==> src/rtl/lte_ul_ctrl_pkg.sv <==
// Shared types and constants for the uplink antenna-map controller.
// The map holds 8 fields of 4 bits each: a 3-bit position and a reserved bit.
`timescale 1ns/1ps
package lte_ul_ctrl_pkg;

   typedef enum logic [1:0] {
      IDLE  = 2'd0,
      CHECK = 2'd1,
      PEND  = 2'd2
   } cfg_state_e;

   localparam int ANT_NUM = 8;
   localparam int POS_W   = 3;
   localparam int FIELD_W = 4;
   localparam int IDX_W   = 3;
   localparam int MAP_W   = ANT_NUM * FIELD_W;

   localparam logic [MAP_W-1:0] IDENT_MAP = 32'h7654_3210;

   function automatic logic [FIELD_W-1:0] get_field(input logic [MAP_W-1:0] map,
                                                    input logic [IDX_W-1:0] idx);
      return map[idx*FIELD_W +: FIELD_W];
   endfunction

endpackage

==> src/rtl/lte_ul_hd_watchdog.sv <==
// Frame-header watchdog: measures the header-to-header distance and sorts each
// header into good or early. It also raises a lost flag and counts good frames.
`timescale 1ns/1ps
module lte_ul_hd_watchdog #(
   parameter logic [23:0] FRAME_MAX = 24'd2457599,
   parameter int unsigned HD_TOL    = 8
) (
   input  logic        clk,
   input  logic        asy_rst_n,
   input  logic        i_fram_hd,
   output logic        hd_good,
   output logic        o_hd_early,
   output logic        o_hd_lost,
   output logic [15:0] o_frame_num
);

   localparam logic [23:0] WIN_LO  = FRAME_MAX - 24'(HD_TOL);
   localparam logic [23:0] WIN_HI  = FRAME_MAX + 24'(HD_TOL);
   localparam logic [23:0] CNT_SAT = 24'hFF_FFFF;

   logic [23:0] cnt_q, cnt_d;
   logic        first_hd_q, first_hd_d;
   logic        early_q, early_d;
   logic        lost_q, lost_d;
   logic [15:0] frame_q, frame_d;
   logic        in_window;
   logic        hd_early;

   assign in_window = (cnt_q >= WIN_LO) && (cnt_q <= WIN_HI);
   assign hd_good   = i_fram_hd && (first_hd_q || in_window || lost_q);
   assign hd_early  = i_fram_hd && !first_hd_q && !lost_q && (cnt_q < WIN_LO);

   // Lost rises on the edge where the counter steps past the window, so any
   // header seen beyond the window always finds the lost flag already set.
   always_comb begin
      cnt_d      = cnt_q;
      first_hd_d = first_hd_q;
      early_d    = hd_early;
      lost_d     = lost_q;
      frame_d    = frame_q;

      if (i_fram_hd) begin
         cnt_d  = 24'd0;
         lost_d = 1'b0;
      end else begin
         if (cnt_q != CNT_SAT) begin
            cnt_d = cnt_q + 24'd1;
         end
         if (cnt_q >= WIN_HI) begin
            lost_d = 1'b1;
         end
      end

      if (hd_good) begin
         frame_d    = frame_q + 16'd1;
         first_hd_d = 1'b0;
      end
   end

   always_ff @(posedge clk or negedge asy_rst_n) begin
      if (!asy_rst_n) begin
         cnt_q      <= 24'd0;
         first_hd_q <= 1'b1;
         early_q    <= 1'b0;
         lost_q     <= 1'b0;
         frame_q    <= 16'd0;
      end else begin
         cnt_q      <= cnt_d;
         first_hd_q <= first_hd_d;
         early_q    <= early_d;
         lost_q     <= lost_d;
         frame_q    <= frame_d;
      end
   end

   assign o_hd_early  = early_q;
   assign o_hd_lost   = lost_q;
   assign o_frame_num = frame_q;

endmodule

==> src/rtl/lte_ul_antmap_ctrl.sv <==
// Antenna position map controller: validates a new map over 8 cycles, parks it in
// a shadow register and commits it only on a good frame header.
`timescale 1ns/1ps
module lte_ul_antmap_ctrl
   import lte_ul_ctrl_pkg::*;
#(
   parameter logic [23:0]      FRAME_MAX = 24'd2457599,
   parameter int unsigned      HD_TOL    = 8,
   parameter logic [MAP_W-1:0] IDENT_MAP = lte_ul_ctrl_pkg::IDENT_MAP
) (
   input  logic             clk,
   input  logic             asy_rst_n,
   input  logic [MAP_W-1:0] i_cfg_map,
   input  logic             i_cfg_wr,
   input  logic             i_fram_hd,
   output logic [MAP_W-1:0] o_ant_posinfo,
   output logic             o_cfg_busy,
   output logic             o_cfg_done,
   output logic             o_cfg_err,
   output logic             o_hd_early,
   output logic             o_hd_lost,
   output logic [15:0]      o_frame_num
);

   localparam logic [IDX_W-1:0] LAST_IDX = IDX_W'(ANT_NUM - 1);

   cfg_state_e             state_q, state_d;
   logic [MAP_W-1:0]       shadow_q, shadow_d;
   logic [MAP_W-1:0]       posinfo_q, posinfo_d;
   logic [IDX_W-1:0]       idx_q, idx_d;
   logic [ANT_NUM-1:0]     bitmap_q, bitmap_d;
   logic                   chk_err_q, chk_err_d;
   logic                   busy_q, busy_d;
   logic                   done_q, done_d;
   logic                   cfg_err_q, cfg_err_d;
   logic                   hd_good;
   logic [FIELD_W-1:0]     cur_field;
   logic                   field_bad;

   lte_ul_hd_watchdog #(
      .FRAME_MAX (FRAME_MAX),
      .HD_TOL    (HD_TOL)
   ) u_hd_watchdog (
      .clk         (clk),
      .asy_rst_n   (asy_rst_n),
      .i_fram_hd   (i_fram_hd),
      .hd_good     (hd_good),
      .o_hd_early  (o_hd_early),
      .o_hd_lost   (o_hd_lost),
      .o_frame_num (o_frame_num)
   );

   assign cur_field = get_field(shadow_q, idx_q);
   assign field_bad = cur_field[FIELD_W-1] || bitmap_q[cur_field[POS_W-1:0]];

   // A header arriving in CHECK is ignored here; only PEND may commit.
   always_comb begin
      state_d   = state_q;
      shadow_d  = shadow_q;
      posinfo_d = posinfo_q;
      idx_d     = idx_q;
      bitmap_d  = bitmap_q;
      chk_err_d = chk_err_q;
      cfg_err_d = cfg_err_q;
      done_d    = 1'b0;

      case (state_q)
         IDLE: begin
            if (i_cfg_wr) begin
               shadow_d  = i_cfg_map;
               cfg_err_d = 1'b0;
               bitmap_d  = '0;
               chk_err_d = 1'b0;
               idx_d     = '0;
               state_d   = CHECK;
            end
         end
         CHECK: begin
            if (!field_bad) begin
               bitmap_d[cur_field[POS_W-1:0]] = 1'b1;
            end
            chk_err_d = chk_err_q || field_bad;
            idx_d     = idx_q + 3'd1;
            if (idx_q == LAST_IDX) begin
               if (chk_err_q || field_bad) begin
                  cfg_err_d = 1'b1;
                  state_d   = IDLE;
               end else begin
                  state_d = PEND;
               end
            end
         end
         PEND: begin
            if (hd_good) begin
               posinfo_d = shadow_q;
               done_d    = 1'b1;
               state_d   = IDLE;
            end
         end
         default: begin
            state_d = IDLE;
         end
      endcase

      if ((state_q != IDLE) && i_cfg_wr) begin
         cfg_err_d = 1'b1;
      end

      busy_d = (state_d != IDLE);
   end

   always_ff @(posedge clk or negedge asy_rst_n) begin
      if (!asy_rst_n) begin
         state_q   <= IDLE;
         shadow_q  <= '0;
         posinfo_q <= IDENT_MAP;
         idx_q     <= '0;
         bitmap_q  <= '0;
         chk_err_q <= 1'b0;
         busy_q    <= 1'b0;
         done_q    <= 1'b0;
         cfg_err_q <= 1'b0;
      end else begin
         state_q   <= state_d;
         shadow_q  <= shadow_d;
         posinfo_q <= posinfo_d;
         idx_q     <= idx_d;
         bitmap_q  <= bitmap_d;
         chk_err_q <= chk_err_d;
         busy_q    <= busy_d;
         done_q    <= done_d;
         cfg_err_q <= cfg_err_d;
      end
   end

   assign o_ant_posinfo = posinfo_q;
   assign o_cfg_busy    = busy_q;
   assign o_cfg_done    = done_q;
   assign o_cfg_err     = cfg_err_q;

endmodule

==> config.mk <==
export PLATFORM = asap7
export DESIGN_NAME = lte_ul_antmap_ctrl
export DESIGN_NICKNAME = d
export VERILOG_FILES = /design/src/rtl/lte_ul_ctrl_pkg.sv /design/src/rtl/lte_ul_hd_watchdog.sv /design/src/rtl/lte_ul_antmap_ctrl.sv
export SDC_FILE = /design/constraint.sdc
export NUM_CORES = 1
export LEC_CHECK = 0
export BUFFER_PORTS_ARGS = -buffer_cell BUFx2_ASAP7_75t_R
export CAP_MARGIN = 10
export CORE_MARGIN = 3
export CORE_UTILIZATION = 53
export CORNER = TC
export CTS_CLUSTER_DIAMETER = 15
export DETAILED_ROUTE_END_ITERATION = 12
export PLACE_DENSITY_LB_ADDON = 0.05
export SYNTH_ARGS = -nofsm -noshare
export SYNTH_HDL_FRONTEND = slang
export SYNTH_SLANG_ARGS = --single-unit
==> constraint.sdc <==
# times in ps, capacitances in fF
create_clock -name clk -period 770 [get_ports clk]
set_input_delay 77 -clock clk [delete_from_list [all_inputs] [get_ports clk]]
set_output_delay 77 -clock clk [all_outputs]
set_load 1 [all_outputs]
==> results of run 1 <==
synthesized netlist by cell type, drive strengths merged (2+ instances only):
cell | n | area (um^2)
DFFASRHQN | 124 | 47.0
INV | 90 | 3.94
NAND2 | 64 | 5.60
AO21 | 42 | 3.67
OA21 | 39 | 3.98
AND2 | 32 | 2.80
NOR2 | 28 | 2.45
OR3 | 27 | 2.36
BUF | 26 | 2.08
AND3 | 20 | 1.75
OA211 | 19 | 2.22
XNOR2 | 17 | 2.76
OR2 | 12 | 1.11
AO32 | 10 | 1.17
NOR3 | 10 | 1.60
OR4 | 9 | 0.948
OAI21 | 8 | 0.933
OR5 | 7 | 0.831
AND4 | 6 | 0.627
AO211 | 3 | 0.700
AOI21 | 3 | 0.350
AO31 | 2 | 0.467
OA33 | 2 | 0.292
power breakdown:
group	internal, uW	total (uW)	switching, uW
Combinational	120	245	125
Sequential	208	253	44.5
Clock	119	198	79.0
Total	448	696	248
metrics by stage:
step	std cells	power [uW]	setup slack, ps
floorplan	731	466	395
CTS	923	699	319
finish	923	696	308
global route	923	722	301
global placement	891	498	325
detailed placement	891	501	321
cell families (layout without fill, tap and decap cells):
kind of cell / count (synthesis) / after routing
AOI/OAI and AO/OA: 132 / 132
buffers and inverters: 116 / 214
DFF: 124 / 124
other: 1 / 124
and+or+nand+nor: 217 / 217
xor gates and xnor gates: 18 / 18
registers in the layout, summed over array words and instances (netlist names):
| signal | count |
|---|---|
| o_ant_posinfo | 32 |
| u_hd_watchdog.first_hd_q | 1 |
| shadow_q | 32 |
| o_cfg_done | 1 |
| state_q | 2 |
| u_hd_watchdog.o_frame_num | 16 |
| o_cfg_err | 1 |
| bitmap_q | 8 |
| u_hd_watchdog.cnt_q | 24 |
| chk_err_q | 1 |
| u_hd_watchdog.o_hd_early | 1 |
| u_hd_watchdog.o_hd_lost | 1 |
| o_cfg_busy | 1 |
| idx_q | 3 |
worst min-delay path by stage:
| stage | end | start |
|---|---|---|
| floorplan | o_ant_posinfo[12]$_DFFE_PN1P_ | asy_rst_n |
| global placement | u_hd_watchdog.first_hd_q$_DFFE_PN1P_ | u_hd_watchdog.first_hd_q$_DFFE_PN1P_ |
| detailed placement | u_hd_watchdog.first_hd_q$_DFFE_PN1P_ | u_hd_watchdog.first_hd_q$_DFFE_PN1P_ |
| CTS | shadow_q[18]$_DFFE_PN0P_ | i_cfg_map[18] |
| global route | shadow_q[23]$_DFFE_PN0P_ | i_cfg_map[23] |
| finish | o_ant_posinfo[5]$_DFFE_PN0P_ | asy_rst_n |
layout make-up:
| class | count | area share (%) |
|---|---|---|
| clock buffer | 23 | 4.00 |
| tie | 124 | 4.99 |
| multi-input combinational | 367 | 34.7 |
| sequential | 124 | 43.2 |
| inverter | 90 | 3.62 |
| clock inverter | 9 | 0.657 |
| tap | 94 | 2.52 |
| timing repair buffer | 92 | 6.29 |
layer usage:
layer  GRT usage [%]  wire length (um)  vias to the layer above
M2              13.2               691                     3345
M4              2.45               169                       71
M7                 0                 0                        -
M3              12.0               902                      304
M1                 -                 -                     2305
M5              2.40                85                        2
M6                 0                 0                        0
critical path, stage by stage, from the launching register on:
cell	delay (ps)
DFFASRHQNx1	74
OR3x1	43
OR5x1	49
OR4x1	48
AO31x2	36
NOR3x1	18
BUFx3	64
OA21x2	52
==> results.md, run 1 <==
Outcome:
- The flow ran to the end, and the final reports show no timing, DRC or antenna violations.

Timing:
- The worst setup skew after layout is 5.22 ps.
- After layout, the worst path uses 60.1% of the clock period.
- The final hold violation count was 0.
- The number of failing setup endpoints in the final timing report is 0.
- In the final timing run, aggregate negative setup slack is 0 ps.
- The measured slew at the worst slew-check pin is 256 ps.
- Setup repair after global routing left no endpoint under its margin.
- The achievable clock frequency is 2.16 GHz.
- The count of final max-slew check failures came to 0.
- The tightest slew margin relative to the limit is 19.9%.
- The worst path needs 462 ps of the cycle, external delays included.
- The post-route worst hold slack is 11.3 ps.

Setup path:
- The largest fanout on the critical path is 65.
- The critical path startpoint category is a register.
- The reg-to-reg critical path startpoint is u_hd_watchdog.cnt_q[10]$_DFFE_PN0P_.
- The worst path arrival time is 525 ps.
- STA classifies the critical path endpoint as a register.
- The worst setup path is of the register to register kind.
- The launching instance or port of the critical path is u_hd_watchdog.cnt_q[10]$_DFFE_PN0P_.
- The required time of the worst setup path is 832 ps.
- The critical path endpoint is o_ant_posinfo[8]$_DFFE_PN0P_.
- The worst register-to-register path has a setup slack of 308 ps.
- Measured in cells, the most critical reg-to-reg path has a length of 7.
- The endpoint of the worst register-to-register path is o_ant_posinfo[8]$_DFFE_PN0P_.

Die:
- Once the floorplan was initialized, standard cells occupied 55.0% of the core.
- The vertical die dimension is 19.1 um.
- The top-level port count is 89.
- The full die area is 364 um^2.
- From left edge to right edge, the die measures 19.1 um.
- After floorplanning, the core was sized to cover 165 um^2.
- The floorplan has 47 rows.

Global routing:
- Global routing used 6.14% of the available tracks across all layers.
- Global routing finished with a remaining overflow of 0.
- The via count of the first global-routing pass is 5607.
- The first global-routing pass estimated 2890 um of wire.
- The pin count of the biggest net entering global routing is 66.

Route:
- The total wire length after detailed routing is 1850 um.
- Before antenna repair, the detailed router went through 4 iterations.
- The post-route antenna net violation count is 0.
- After detailed routing, the number of remaining DRC violations is 0.
- After detailed routing, the average wire length per cell comes to 2.00 um.
- The first routing iteration left 149 violations.
- The number of vias per cell after detailed routing is 6.53.
- The routed layout has 6027 vias.

Logic synthesis:
- In this run the cell area of the synthesized design comes to 90.8 um^2.
- For this run, the number of Yosys warnings is 1.
- The basic-gate share of the synthesized area counting and, or, nand and nor cells is 22.4%.
- The share of async-settable or async-resettable flops after synthesis is 100%.
- After synthesis, the largest family of logic cells by area is simple AND/OR/NAND/NOR gates.
- Synthesis instantiated 39 different standard cells from the library.
- The synthesized netlist devotes 3.21% of its cell area to XOR and XNOR gates.
- The synthesized-area fraction occupied by ao, oa, aoi and oai cells is 15.9%.
- The part of the Yosys area used for sequential elements is 51.8%.
- After synthesis the netlist holds a flip-flop and latch count of 124.
- In the synthesized netlist the dominant register cell turns out to be DFFASRHQNx1.
- The cell count after synthesis is 608.
- The per-instance average area after synthesis is 0.149 um^2.
- Summing the areas of all fa, ha and maj instances in the mapped netlist gives 0% of the synthesized area.

CTS:
- The tree is rooted in a BUFx4.
- The clock buffer count from CTS is 17.
- The clock passes through at most 2 buffers.
- The latest clock arrival within the worst-skew pair is 83 ps.
- The count of cells resized by post-cts repair is 0.
- TritonCTS built the clock tree.
- The TritonCTS sink count is 124.
- The number of hold-repair buffers added at the cts stage is 0.
- The clock tree synthesis step divided the H-tree into 4 levels.
- After clock tree synthesis, the setup repair step added 0 buffers.
- Clock-pin slew was measured on the worst setup and hold paths at 14 ps.

Placed design:
- The routability congestion estimate is 0.553.
- Port buffering added 88 buffers.
- The half-perimeter wire length after placement is 1380 um.
- The placed instances occupy a cell area of 104 um^2.

Run:
- The tool flagged a number of max-cap violations equal to 0.

Cells and area:
- The multi-input logic area is 37.7 um^2.
- The number of fillers in the final layout is 901.
- The fraction of final layout cells with drive strength greater than 1 is 30.6%.
- The antenna diode count is 0.
- In the layout the commonest cells are DFFASRHQNx1 (124), TIEHIx1 (124), INVx1 (90).
- At the end of the flow the core is filled with cells to 65.8%.
- The register area is 47.0 um^2.
- The post-layout net count is 852.
- The final design instance area without fill is 109 um^2.
- Relative to the synthesized area, the layout overhead comes to 19.8%.

Pwr:
- The worst-case vdd ir drop is 2.33 mV.
- The leakage power is 0.0720 uW.
- The power density normalized to cell area is 6410 mW/mm^2.

Worst hold path:
- The worst hold path belongs to the class input pin to async pin.
No activity file was read; power rests on OpenSTA's default activity.
==> run 2, diff against run 1 <==
==> constraint.sdc (replaced) <==
# times in ps, capacitances in fF
create_clock -name clk -period 470 [get_ports clk]
set_input_delay 47 -clock clk [delete_from_list [all_inputs] [get_ports clk]]
set_output_delay 47 -clock clk [all_outputs]
set_load 1 [all_outputs]
==> run 2 against run 1 <==
Sequential power rose by 58%; clock skew rose by 2.4 ps; utilization rose by 2.9 points; via count rose by 4.6%; setup slack got worse by 260 ps; largest cell class unchanged; count of clock-buffer cells in the layout rose by 4.
==> results.md, run 2 (same netlist as run 1, synthesis figures left out) <==
Cells and area:
- Leaving out fill and tap cells, the most frequent cells in the layout are BUFx2 (136), DFFASRHQNx1 (124), TIEHIx1 (124).
- From synthesis to final layout, the design area changed by 25.0%.
- The repair_antennas step left the layout with diodes totalling 0.
- Of the cells placed in the final design, the portion with a size suffix greater than 1 is 34.9%.
- The library cell used most frequently in the layout, excluding fill and tap cells, is BUFx2.
- In the final design database the tool counted 906 nets.
- Counting the fill cells in the layout gives 861.
- Once layout is complete, the utilization of the core stands at 68.7%.

Timing:
- The worst path needs 418 ps of the cycle, external delays included.
- The measured slew at the worst slew-check pin is 231 ps.
- The final hold violation count is 0.
- Between clock sinks in the finished design, the worst skew comes to 7.58 ps.
- Setup violations remaining at the end of the flow were counted as 0.
- The count of final max-slew check failures is 0.
- The tightest slew margin relative to the limit is 27.9%.
- The total negative slack for setup checks is 0 ps.
- After layout, the worst path uses 89.0% of the clock period.
- The achievable clock frequency is 2.39 GHz.
- Setup repair after global routing left no endpoint under its margin.

Setup path:
- The setup check on the worst reg-to-reg path leaves a slack of 52 ps.
- STA classifies the critical path startpoint as a register.
- The most critical setup path has its startpoint at u_hd_watchdog.cnt_q[9]$_DFFE_PN0P_.
- The critical-path cell with the highest stage delay is DFFASRHQNx1.
- The critical path endpoint is o_ant_posinfo[8]$_DFFE_PN0P_.
- The worst setup path is captured at a register.
- For the worst flop-to-flop path, the logic depth is 7.
- Data on the critical path is required at its endpoint by 533 ps.
- The worst path buffer plus inverter count is 1.
- In this design, the stage delay of the slowest critical-path cell is 75 ps.
- Of all nets on the critical path, the largest fanout is 65.
- The startpoint identified for the worst register-to-register timing path is u_hd_watchdog.cnt_q[9]$_DFFE_PN0P_.
- Walking the worst path, the cells encountered are OR3x1 -> OR5x1 -> OR4x1 -> AO31x2 -> NOR3x1 -> BUFx6f -> OA21x2.
- The family with the most delay on the worst path is simple AND/OR/NAND/NOR gates.
- The endpoint identified for the worst register-to-register timing path is o_ant_posinfo[8]$_DFFE_PN0P_.
- The worst setup path is of the register to register kind.
- Data on the critical path arrives at its endpoint at 481 ps.
- In this run the number of cells on the critical path is 7.

Route:
- Dividing the detail-routed via count by the number of cells gives 6.45.
- In the routed design, unresolved DRC markers number 0.
- The routed design has 1900 um of wire.
- The number of DRC violations after detailed-routing iteration 0 is 145.
- Dividing the detail-routed wire length by the instance count gives 1.94 um.
- The post-route antenna net violation count is 0.
- The total number of vias is 6305.
- The number of iterations in the first detailed-routing pass is 4.

Placed design:
- The port buffer count is 88.
- Routability-driven placement finished with a final weighted congestion of 0.557.
- The half-perimeter wire length after placement is 1380 um.

Global routing:
- The total global routing track utilization is 6.29%.
- In the global route stage, M3 resource usage came out at 12.7%.
- Entering global routing, the biggest net connects 66 pins.
- The first global-routing pass estimated 2990 um of wire.
- The layer flagged by global routing as most heavily used is M2.
- The global route total overflow is 0.
- The via count of the first global-routing pass is 5930.
- Global routing used 13.5% of the available M2 tracks.
- The M4 track utilization from global routing is 2.49%.

CTS:
- TritonCTS built the clock tree.
- After clock tree synthesis, the setup repair step added 0 buffers.
- The latest clock arrival within the worst-skew pair is 85 ps.
- In this run the number of H-tree levels came out at 4.
- Counting along the longest clock path gives a buffer depth of 2.
- In this run the clock root is driven by a BUFx4.
- Clock tree synthesis found a total of 124 sinks.
- The clock input transition at the sequential cells of the worst setup and hold paths is 15 ps.
- The clock buffer count from CTS is 17.

Die:
- The placeable core area is 165 um^2.
- The initial utilization of the core area, before any placement, comes to 55.0%.
- The die width is 19.1 um.
- The vertical die dimension is 19.1 um.
- The initialized floorplan defines 47 standard-cell rows.
- The floorplan step defined a die boundary enclosing 364 um^2.
- The top-level port count is 89.

Pwr:
- The share of total power dissipated in the clock network is 30.6%.
- The share of total power dissipated in sequential elements is 33.5%.
- The leakage power is 0.0774 uW.
- The analysis attributes to net switching a power of 409 uW.
- The worst-case vdd ir drop is 3.62 mV.
- Combinational logic is responsible for 36.0% of the overall power.
- The internal portion of total power is 784 uW.
- The switching share of total power is 34.3%.
- For this design the ratio of total power to cell area is 10500 mW/mm^2.

Run:
- Max-cap violations in this run came to 0.

Outcome:
- The flow ran to the end, and the final reports show no timing, DRC or antenna violations.

Worst hold path:
- The path class of the tightest hold or removal check is input pin to register.
run 2: cell types whose count changed in the layout (fill, tap and decap cells not counted), moves of 4 or more:
cell and change:
INVx3 -4, BUFx3 +4, BUFx10 +6, BUFx2 +48
run 2: cell type report:
class / instances / area (um^2) / share of cell area (%)
sequential: 124 / 47.0 / 41.4
multi-input combinational: 367 / 37.7 / 33.2
timing repair buffer: 146 / 10.9 / 9.61
tie: 124 / 5.42 / 4.78
clock buffer: 27 / 5.32 / 4.69
inverter: 90 / 3.94 / 3.47
tap: 94 / 2.74 / 2.42
clock inverter: 5 / 0.437 / 0.385
run 2: worst register-to-register path, stage by stage, from the launching register on:
cell and delay, ps:
DFFASRHQNx1 75, OR3x1 43, OR5x1 49, OR4x1 44
AO31x2 35, NOR3x1 21, BUFx6f 35, OA21x2 98
run 2: layer usage:
layer  part of all wire [%]  wire length (um)
M7                        0                 0
M6                        0                 0
M5                      3.7                71
M4                      9.4               178
M3                       50               958
M2                       36               691
run 2: how the worst min path moves through the flow:
stage | cells after the start | end | startpoint
2_1_floorplan | 0 | o_ant_posinfo[12]$_DFFE_PN1P_ | asy_rst_n
3_3_place_gp | 1 | u_hd_watchdog.first_hd_q$_DFFE_PN1P_ | u_hd_watchdog.first_hd_q$_DFFE_PN1P_
3_5_place_dp | 1 | u_hd_watchdog.first_hd_q$_DFFE_PN1P_ | u_hd_watchdog.first_hd_q$_DFFE_PN1P_
4_1_cts | 3 | shadow_q[29]$_DFFE_PN0P_ | i_cfg_map[29]
5_1_grt | 3 | shadow_q[22]$_DFFE_PN0P_ | i_cfg_map[22]
6_report | 3 | shadow_q[22]$_DFFE_PN0P_ | i_cfg_map[22]
run 2: power groups by stage:
stage	registers, uW	logic [uW]	clock network, uW
floorplan	396	368	0
global placement	404	416	0
detailed placement	405	420	0
CTS	400	428	369
global route	404	454	378
finish	399	429	365
run 2: repair_timing:
action,4_1_cts,5_1_grt
setup endpoints to repair,0,0
hold endpoints to repair,46,16
gates resized for setup,0,0
hold buffers,33,16
run 2: stage by stage:
step / setup WS, ps / hold slack (ps) / total power (uW) / std cells / instance area, um^2
2_1_floorplan: 94.8 / 20.3 / 764 / 731 / 96.2
3_3_place_gp: 82.9 / 59.0 / 820 / 896 / 104
3_5_place_dp: 76.8 / 58.3 / 825 / 896 / 104
6_report: 51.8 / 4.89 / 1190 / 977 / 113
4_1_cts: 76.7 / 0.0234 / 1200 / 961 / 112
5_1_grt: 54.8 / 0.0783 / 1240 / 977 / 113
==> run 3, diff against run 2 <==
--- a/config.mk
+++ b/config.mk
@@ -7,7 +7,6 @@
 export LEC_CHECK = 0
 export BUFFER_PORTS_ARGS = -buffer_cell BUFx2_ASAP7_75t_R
 export CAP_MARGIN = 10
-export CORE_MARGIN = 3
 export CORE_UTILIZATION = 53
 export CORNER = TC
 export CTS_CLUSTER_DIAMETER = 15
==> run 3 against run 2 <==
Utilization decreased by 1.5 points; global-route usage rose by 3.2 points; cell count grew 0.41%; largest power group unchanged; first-iteration DRC count is 6.2% higher; register-to-register slack better by 14 ps; critical path type unchanged; critical path depth is 1 higher; fmax grew 3.6%; routed wire length fell by 9.9%; via count increased by 0.89%; largest cell class unchanged; clock power down 5.8%.
==> results.md, run 3 (same netlist as run 1, synthesis figures left out) <==
Placed design:
- The post-placement setup slack is 73.7 ps.
- Buffers placed on the I/O ports in this run total 88.
- Summed over all nets, the half-perimeter wirelength after detailed placement is 1230 um.
- The total placed cells including tap cells is 898.
- Routability-driven placement finished with a final weighted congestion of 0.568.

Route:
- Dividing the detail-routed via count by the number of cells gives 6.48.
- Dividing the detail-routed wire length by the instance count gives 1.74 um.
- The number of remaining DRC errors is 0.
- The M3 wire length is 862 um.
- The total number of vias is 6361.
- For this block, the initial DRC count from the detailed router was 154.
- In the final routing, the length of wire on M2 measures 638 um.
- The total wire length after detailed routing is 1710 um.
- The number of iterations in the first detailed-routing pass is 4.
- Wire segments on M4 add up to 150 um in the final route.
- The post-route antenna net violation count is 0.

Cells and area:
- The library cell used most frequently in the layout, excluding fill and tap cells, is BUFx2.
- The non-filler instance count after layout is 981.
- Relative to the synthesized area, the layout overhead comes to 24.9%.
- The post-layout net count is 908.
- The fraction of final layout cells with drive strength greater than 1 is 35.0%.
- The final core utilization is 67.2%.
- Leaving out fill and tap cells, the most frequent cells in the layout are BUFx2 (139), DFFASRHQNx1 (124), TIEHIx1 (124).
- The antenna diode count is 0.

CTS:
- TritonCTS built the clock tree.
- After clock tree synthesis, the clock-pin slew on the worst setup and hold paths is 14 ps.
- The latest clock arrival within the worst-skew pair is 84 ps.
- Counting every sink on the clock net gives 124.
- Once the clock tree was built, the resizer swapped 0 gates to a different size.
- Buffers inserted to repair hold after CTS numbered 42.
- The clock passes through at most 2 buffers.
- The cell sitting at the root of the clock tree is a BUFx4.
- The number of H-tree branching levels is 4.
- The number of buffers added for setup after CTS is 0.
- The clock buffer count from CTS is 17.

Global routing:
- After global routing the overflow that remains totals 0.
- The pin count of the biggest net entering global routing is 66.
- The first-pass GRT wire length is 2800 um.
- The via count of the first global-routing pass is 5891.
- Across every metal layer, demand over resource in global routing totals 9.49%.

Die:
- The top-level port count is 89.
- The die width is 15.1 um.
- The vertical die dimension is 15.1 um.
- The initial core utilization is 53.8%.
- The die covers 228 um^2.
- In this run the standard cell core region covers 169 um^2.
- After floorplanning, the core was divided into 48 placement rows.

Setup path:
- Tracing the worst setup path back leads to its startpoint at idx_q[1]$_DFFE_PN0P_.
- STA classifies the critical path startpoint as a register.
- The worst register-to-register path begins at idx_q[1]$_DFFE_PN0P_.
- The nature of the critical path endpoint is a register.
- The number of cells on the worst reg-to-reg path is 8.
- The slack of the worst reg-to-reg path is 66 ps.
- Data arrives at the worst endpoint at 466 ps.
- The required time of the worst setup path is 533 ps.
- The endpoint of the worst register-to-register path is o_cfg_busy$_DFF_PN0_.
- The kind of critical path is register to register.
- Of all nets on the critical path, the largest fanout is 16.

Timing:
- Setup violations remaining at the end of the flow were counted as 0.
- The total negative slack for setup checks is 0 ps.
- The achievable clock frequency is 2.48 GHz.
- The smallest setup slack after layout is 66.2 ps.
- The worst pin sits at a relative slew slack of 45.6%.
- At the pin with the least slew margin, the transition time is 174 ps.
- The post-route fraction of the period consumed by the critical path is 85.9%.
- Clock skew on the completed layout was measured at 5.00 ps.
- The clock period minus final worst setup slack is 404 ps.
- The final hold violation count was 0.
- Setup repair after global routing left no endpoint under its margin.
- The count of final max-slew check failures is 0.

Worst hold path:
- The end point of the worst hold path is u_hd_watchdog.first_hd_q$_DFFE_PN1P_.
- Along the worst hold path, the cell count comes to 3.
- The worst hold path begins at i_fram_hd.
- The type of the tightest min-delay check is input pin to register.

Pwr:
- The leakage power is 0.0770 uW.
- The design draws 1170 uW.
- The power density normalized to cell area is 10400 mW/mm^2.
- The worst-case vdd ir drop is 3.40 mV.

Run:
- The number of max-capacitance violations reported is 0.

Outcome:
- The flow ran to the end, and the final reports show no timing, DRC or antenna violations.
[run 3: changes by cell type in the layout (fill, tap and decap cells not counted)]
| cell | change |
|---|---|
| BUFx2 | +3 |
| BUFx10 | -2 |
| INVx3 | +2 |
| BUFx3 | -1 |
| BUFx6f | +1 |
| BUFx8 | -1 |
| INVx4 | +1 |
| INVx5 | -1 |
[run 3: stage by stage]
step | area [um^2] | hold slack [ps]
finish | 113 | 3.62
global route | 113 | 0.0291
CTS | 113 | 0.0137
detailed placement | 104 | 58.4
global placement | 104 | 59.4
floorplan | 96.2 | 20.3
[run 3: worst max path at each step]
stage,endpoint,slack [ps],cells after the start
floorplan,u_hd_watchdog.o_frame_num[15]$_DFFE_PN0P_,95,7
global placement,o_cfg_busy$_DFF_PN0_,80,8
detailed placement,o_cfg_busy$_DFF_PN0_,74,8
CTS,o_cfg_busy$_DFF_PN0_,69,8
global route,o_cfg_busy$_DFF_PN0_,56,8
finish,o_cfg_busy$_DFF_PN0_,66,8
[run 3: power by group]
| part | internal (uW) | total (uW) | switching (uW) | leakage, uW |
|---|---|---|---|---|
| clock network | 215 | 344 | 129 | 0.00775 |
| registers | 341 | 402 | 61.2 | 0.0208 |
| logic | 208 | 427 | 219 | 0.0484 |
| total | 764 | 1170 | 409 | 0.0770 |
[run 3: worst max-delay path: stages, from the launching register on]
cell	delay [ps]
DFFASRHQNx1	82
BUFx3	46
NAND2x1	13
OA211x2	42
OR3x1	41
NAND2x1	27
OA33x2	31
AND4x1	55
AO211x2	43
[run 3: layout make-up]
| type | count | area [um^2] |
|---|---|---|
| clock buffer | 25 | 4.81 |
| tap | 96 | 2.80 |
| clock inverter | 7 | 0.569 |
| tie | 124 | 5.42 |
| multi-input combinational | 367 | 37.7 |
| fill | 890 | 55.3 |
| timing repair buffer | 148 | 11.1 |
| inverter | 90 | 3.94 |
| sequential | 124 | 47.0 |
[run 3: routing by layer]
layer / GRT usage (%) / part of all wire [%] / vias to the layer above
M4: 2.92 / 8.8 / 74
M6: 0 / 0 / 0
M7: 0 / 0 / -
M2: 21.6 / 37 / 3520
M5: 3.21 / 3.5 / 0
M3: 18.9 / 50 / 350
M1: - / - / 2417
